<file path="config.mk">
export PLATFORM = asap7
export DESIGN_NAME = rx_flow_fifo
export DESIGN_NICKNAME = d
export VERILOG_FILES = /design/src/rtl/vt_pkg.sv /design/src/rtl/byte_fifo.sv /design/src/rtl/rx_flow_fifo.sv
export SDC_FILE = /design/constraint.sdc
export NUM_CORES = 1
export LEC_CHECK = 0
export BUFFER_PORTS_ARGS = -buffer_cell BUFx2_ASAP7_75t_R
export CORE_MARGIN = 1
export CORE_UTILIZATION = 55
export CORNER = BC
export CTS_BUF_LIST = BUFx4_ASAP7_75t_R BUFx8_ASAP7_75t_R
export DETAILED_ROUTE_END_ITERATION = 8
export HOLD_SLACK_MARGIN = 10.0
export MAX_ROUTING_LAYER = M5
export PLACE_DENSITY = 0.78
export SLEW_MARGIN = 20
export SYNTH_ARGS = -nofsm -noshare
export SYNTH_HDL_FRONTEND = slang
export SYNTH_SLANG_ARGS = --single-unit
</file>
<file path="constraint.sdc">
# times in ps, capacitances in fF
create_clock -name clk -period 280 [get_ports clk]
set_input_delay 14 -clock clk [delete_from_list [all_inputs] [get_ports clk]]
set_output_delay 14 -clock clk [all_outputs]
set_load 5 [all_outputs]
</file>
<file path="src/rtl/vt_pkg.sv">
// Shared VT52 terminal constants: flow-control ASCII bytes and the transmit FSM encoding.
package vt_pkg;
   localparam logic [7:0] XON  = 8'h11;
   localparam logic [7:0] XOFF = 8'h13;

   typedef enum logic [1:0] {
      IDLE      = 2'd0,
      WAIT_BUSY = 2'd1,
      WAIT_DONE = 2'd2
   } tx_state_e;
endpackage

</file>
<file path="src/rtl/byte_fifo.sv">
// Synchronous first-word-fall-through byte FIFO with registered occupancy.
module byte_fifo #(
   parameter int DEPTH = 16
) (
   input  logic                     clk,
   input  logic                     reset_n,
   input  logic                     push,
   input  logic                     pop,
   input  logic [7:0]               din,
   output logic [7:0]               dout,
   output logic                     full,
   output logic                     empty,
   output logic [$clog2(DEPTH):0]   fill
);
   localparam int AW = $clog2(DEPTH);
   localparam logic [AW:0] ONE = (AW+1)'(1);

   logic [7:0]  mem [DEPTH];
   logic [AW:0] wr_ptr;
   logic [AW:0] rd_ptr;
   logic [AW:0] fill_q;
   logic        do_push;
   logic        do_pop;

   assign empty   = (wr_ptr == rd_ptr);
   assign full    = (wr_ptr[AW] != rd_ptr[AW]) && (wr_ptr[AW-1:0] == rd_ptr[AW-1:0]);
   assign do_pop  = pop && !empty;
   // A pop frees the slot the write lands in, so a full FIFO still accepts alongside a pop.
   assign do_push = push && (!full || do_pop);
   assign fill    = fill_q;
   // Stale storage is masked so an empty FIFO always presents zero.
   assign dout    = empty ? 8'h00 : mem[rd_ptr[AW-1:0]];

   always_ff @(posedge clk or negedge reset_n) begin
      if (!reset_n) begin
         wr_ptr <= '0;
         rd_ptr <= '0;
         fill_q <= '0;
      end else begin
         if (do_push) wr_ptr <= wr_ptr + ONE;
         if (do_pop)  rd_ptr <= rd_ptr + ONE;
         case ({do_push, do_pop})
            2'b10:   fill_q <= fill_q + ONE;
            2'b01:   fill_q <= fill_q - ONE;
            default: fill_q <= fill_q;
         endcase
      end
   end

   always_ff @(posedge clk) begin
      if (do_push) mem[wr_ptr[AW-1:0]] <= din;
   end
endmodule

</file>
<file path="src/rtl/rx_flow_fifo.sv">
// UART receive buffer for the VT52 decoder; also arbitrates the UART transmit port
// between automatic XON/XOFF flow bytes and keyboard characters.
//
//  state     | meaning
//  ----------+-----------------------------------------------------------
//  IDLE      | transmitter free; may launch a flow byte or keyboard byte
//  WAIT_BUSY | byte launched; waiting for tx_done to drop
//  WAIT_DONE | transmitter busy; waiting for tx_done to return high
module rx_flow_fifo
   import vt_pkg::*;
#(
   parameter int DEPTH   = 16,
   parameter int HI_MARK = 12,
   parameter int LO_MARK = 4
) (
   input  logic                     clk,
   input  logic                     reset_n,
   input  logic                     rx_done,
   input  logic [7:0]               rx_data,
   output logic                     char_valid,
   output logic [7:0]               char_data,
   input  logic                     char_ready,
   input  logic                     kbd_send,
   input  logic [6:0]               kbd_char,
   output logic [7:0]               tx_data,
   output logic                     tx_send,
   input  logic                     tx_done,
   output logic                     xoff_sent,
   output logic                     overrun,
   output logic                     kbd_drop,
   output logic [$clog2(DEPTH):0]   fill
);
   localparam int FW = $clog2(DEPTH) + 1;
   localparam logic [FW-1:0] HI_F = FW'(HI_MARK);
   localparam logic [FW-1:0] LO_F = FW'(LO_MARK);

   logic       rx_done_q;
   logic       push_edge;
   logic       pop;
   logic       fifo_full;
   logic       fifo_empty;
   logic       xoff_pend;
   logic       xon_pend;
   logic       flow_pend;
   logic [7:0] flow_byte;
   logic       kbd_full;
   logic [7:0] kbd_hold;
   logic [7:0] tx_data_q;
   logic       send_flow;
   logic       send_kbd;
   tx_state_e  state;
   tx_state_e  state_nx;

   assign push_edge  = rx_done && !rx_done_q;
   assign char_valid = !fifo_empty;
   assign pop        = char_valid && char_ready;

   byte_fifo #(.DEPTH(DEPTH)) u_fifo (
      .clk     (clk),
      .reset_n (reset_n),
      .push    (push_edge),
      .pop     (pop),
      .din     (rx_data),
      .dout    (char_data),
      .full    (fifo_full),
      .empty   (fifo_empty),
      .fill    (fill)
   );

   // Flow requests are re-derived every cycle and never latched.
   assign xoff_pend = (fill >= HI_F) && !xoff_sent;
   assign xon_pend  = (fill <= LO_F) && xoff_sent;
   assign flow_pend = xoff_pend || xon_pend;
   assign flow_byte = xoff_pend ? XOFF : XON;

   always_ff @(posedge clk or negedge reset_n) begin
      if (!reset_n) begin
         rx_done_q <= 1'b0;
         overrun   <= 1'b0;
         kbd_full  <= 1'b0;
         kbd_hold  <= 8'h00;
         kbd_drop  <= 1'b0;
         xoff_sent <= 1'b0;
         tx_data_q <= 8'h00;
      end else begin
         rx_done_q <= rx_done;
         if (push_edge && fifo_full && !pop) overrun <= 1'b1;
         if (kbd_send && !kbd_full) begin
            kbd_full <= 1'b1;
            kbd_hold <= {1'b0, kbd_char};
         end else if (send_kbd) begin
            kbd_full <= 1'b0;
         end
         if (kbd_send && kbd_full) kbd_drop <= 1'b1;
         if (send_flow) xoff_sent <= !xoff_sent;
         tx_data_q <= tx_data;
      end
   end

   always_ff @(posedge clk or negedge reset_n) begin
      if (!reset_n) state <= IDLE;
      else          state <= state_nx;
   end

   always_comb begin
      state_nx = state;
      case (state)
         IDLE:      if (tx_done && (flow_pend || kbd_full)) state_nx = WAIT_BUSY;
         WAIT_BUSY: if (!tx_done) state_nx = WAIT_DONE;
         WAIT_DONE: if (tx_done) state_nx = IDLE;
         default:   state_nx = IDLE;
      endcase
   end

   // Launch outputs are combinational so a byte leaves in the cycle IDLE sees it.
   always_comb begin
      send_flow = 1'b0;
      send_kbd  = 1'b0;
      tx_data   = tx_data_q;
      if (state == IDLE && tx_done) begin
         if (flow_pend) begin
            send_flow = 1'b1;
            tx_data   = flow_byte;
         end else if (kbd_full) begin
            send_kbd  = 1'b1;
            tx_data   = kbd_hold;
         end
      end
      tx_send = send_flow || send_kbd;
   end
endmodule

</file>
==> flow_metrics.tcl <==
set metrics [dict create \
    critPathMaxFanout 36 \
    post-route-min-period_ps 279 \
    final_net_count 1057 \
    end_kind "register" \
    layout_commonest_cell "NAND2x1" \
    crit_chain "BUFx6f -> BUFx3 -> XNOR2x2 -> AND4x1 -> AOI211x1 -> BUFx6f -> NAND2x1 -> AO21x1" \
    placed_cell_area_sq_um 124 \
    drv_cap 0 \
    p_int_mw 3.44 \
    finalInstanceArea_sq_um 137 \
    finClkSkew_ps 4.22 \
    grt_max_degree 88 \
    io_buffers 46 \
    p_sw_frac 0.378 \
    cpPeakStageDelay_ps 47 \
    die-area_sq_um 278 \
    die_x_um 16.7 \
    synth_area_sq_um 118 \
    p_clk_frac 0.124 \
    grt_overflow 0 \
    cts_root_buffer "BUFx4" \
    synth_cell_types 29 \
    route.detailed.drc 0 \
    p_sw_mw 2.09 \
    tns_ps 0 \
    finalHoldViolations 0 \
    critical_path_class "register to register" \
    synthToLayoutAreaGrowth_pct 16.1 \
    whs_ps 12.1 \
    crit_arrival_ps 329 \
    slowest_stage "DFFASRHQNx1" \
    rows 54 \
    fin_util 0.644 \
    powerDensity_nw_per_um2 40200 \
    cts.path.max_buffers 2 \
    vdd_drop_max_v 0.0123 \
    slew_headroom 0.631 \
    io_pins 47 \
    avgSynthCellArea_sq_um 0.133 \
    slew_violations 0 \
    setup_viol 0 \
    h-tree-depth 4 \
    die_h_um 16.7 \
    crit_buf_inv 3 \
    yosysWarnings 1 \
    clock-sinks 165 \
    diodes 0 \
    cp_top_family "simple AND/OR/NAND/NOR gates" \
    clk_latency_ps 60 \
    fmaxAchievable_mhz 3590 \
    tightest_slew_ps 118 \
    setup_ws_ps 1.47 \
    status "complete, no violations" \
    p_comb_frac 0.513 \
    clk_pin_slew_worst_paths_ps 15 \
    pwr-share-seq 0.363 \
    detail_route.vias_per_cell 7.43 \
    synth_top_area_cell "DFFHQNx1" \
    first_pass_iters 4 \
    cts_made_buffers 17 \
    first_global_vias 7632 \
    start_util 0.555 \
    drt_wl_total_um 2480 \
    drtAntennaViolNets 0 \
    mostFrequentLayoutCells "NAND2x1 (134), DFFHQNx1 (128), BUFx2 (116)" \
    netlist_instances 887 \
    core_area_sq_um 213 \
    ys_seq_area_frac 0.434 \
    cts_tree "done" \
    num_vias 8584 \
    rsz0062_at_grt "false" \
    wire_per_inst_um 2.15 \
    crit_required_ps 331 \
    startpoint_type "register" \
    grtUsageTotal 0.138 \
    hold_class "input port to register" \
    synth.top_cells.by_area "DFFHQNx1 (32%), DFFASRHQNx1 (12%), NAND2x1 (11%), OA211x2 (6.4%), OA21x2 (6.3%)" \
    synth_top_area_share 0.315 \
    grt_pass1_wl_um 3840 \
    hpwl_um 1490 \
    critPathMostFrequentCell "BUFx6f" \
    drive_above_1_share 0.386 \
    gp_congestion 0.637 \
    power_leakage_nw 80.1 \
    dp_slack_ps 13.7 \
    ys_ff_latch 165 \
    dr.first_iter.drc_count 292 \
    fin_crit_sh 0.995 \
]
## cell families after synthesis
logic type | share of synthesized area
simple gates | 0.184
buf+inv | 0.0784
fa+ha+maj | 0.00345
flops | 0.434
xor+xnor | 0.0325
other cells | 0.000369
compound gates | 0.267
## worst min-delay path: cells and delay by family
family,cells,cell delay (ps)
AOI/OAI and AO/OA,1,12
buffers and inverters,3,37
and+or+nand+nor,1,20
## routing by layer
metal | up-vias | track usage | wire (um)
M3 | 574 | 0.212 | 1210
M4 | 65 | 0.0242 | 277
M2 | 4689 | 0.255 | 923
M5 | 0 | 0.0264 | 67
M1 | 3256 | - | -
M7 | - | - | 0
M6 | 0 | - | 0
## per-stage QoR
stage / instances / power (mW)
floorplan: 923 / 4.32
global placement: 1040 / 4.65
detailed placement: 1040 / 4.66
CTS: 1150 / 5.42
global route: 1155 / 5.68
finish: 1155 / 5.53
## cells in the mapped netlist (all sizes together)
cell type / number
AND2: 15
AND3: 47
AND4: 5
AO21: 70
AO211: 8
AO22: 2
AOI21: 35
AOI211: 6
AOI22: 2
BUF: 65
DFFASRHQN: 37
DFFHQN: 128
FA: 2
INV: 101
NAND2: 144
NAND3: 1
NOR2: 12
OA21: 73
OA211: 65
OA33: 16
OAI21: 5
OR2: 2
OR3: 16
OR4: 4
OR5: 1
TIEHI: 1
XNOR2: 18
XOR2: 6
## state kept, by name, indices dropped and copies added (netlist names)
signal and cells:
kbd_drop 1, kbd_full 1, kbd_hold 7, overrun 1, rx_done_q 1, state 2, tx_data_q 8, u_fifo.fill 5
u_fifo.mem 128, u_fifo.rd_ptr 5, u_fifo.wr_ptr 5, xoff_sent 1
## power by group through the flow
| stage | clock (mW) | combinational [mW] | sequential [mW] |
|---|---|---|---|
| floorplan | 0 | 2.33 | 1.99 |
| global placement | 0 | 2.62 | 2.02 |
| detailed placement | 0 | 2.64 | 2.03 |
| CTS | 0.690 | 2.74 | 2.00 |
| global route | 0.716 | 2.94 | 2.03 |
| finish | 0.687 | 2.84 | 2.00 |
## path summary, 6_finish.rpt
path,from,endpoint,slack [ps],cells past startpoint
max,u_fifo.rd_ptr[1]$_DFFE_PN0P_,u_fifo.mem[2][4]$_DFFE_PP_,1,8
min,rx_data[5],u_fifo.mem[15][5]$_DFFE_PP_,12,5
max reg2reg,u_fifo.rd_ptr[1]$_DFFE_PN0P_,u_fifo.mem[2][4]$_DFFE_PP_,1,8
min reg2reg,tx_data_q[1]$_DFF_PN0_,tx_data_q[1]$_DFF_PN0_,37,1
max in group asynchronous,reset_n,u_fifo.wr_ptr[0]$_DFFE_PN0P_,233,5
min in group asynchronous,reset_n,tx_data_q[3]$_DFF_PN0_,18,5
## timing repair
item	in CTS	in global routing
gates resized for setup	13	20
hold buffers	74	0
pin swaps	13	11
gates cloned	1	3
hold endpoints to repair	193	0
setup endpoints to repair	8	13
setup buffers	3	5
## layout make-up
type	instances	area (sq um)
Fill cell	990	75.9
Multi-Input combinational cell	555	58.3
Sequential cell	165	51.4
Timing Repair Buffer	157	13.1
Inverter	101	4.43
Tap cell	108	3.15
Clock buffer	17	2.90
Clock inverter	15	2.55
Tie cell	37	1.62
Note: power is estimated with default switching activity, not from simulation.
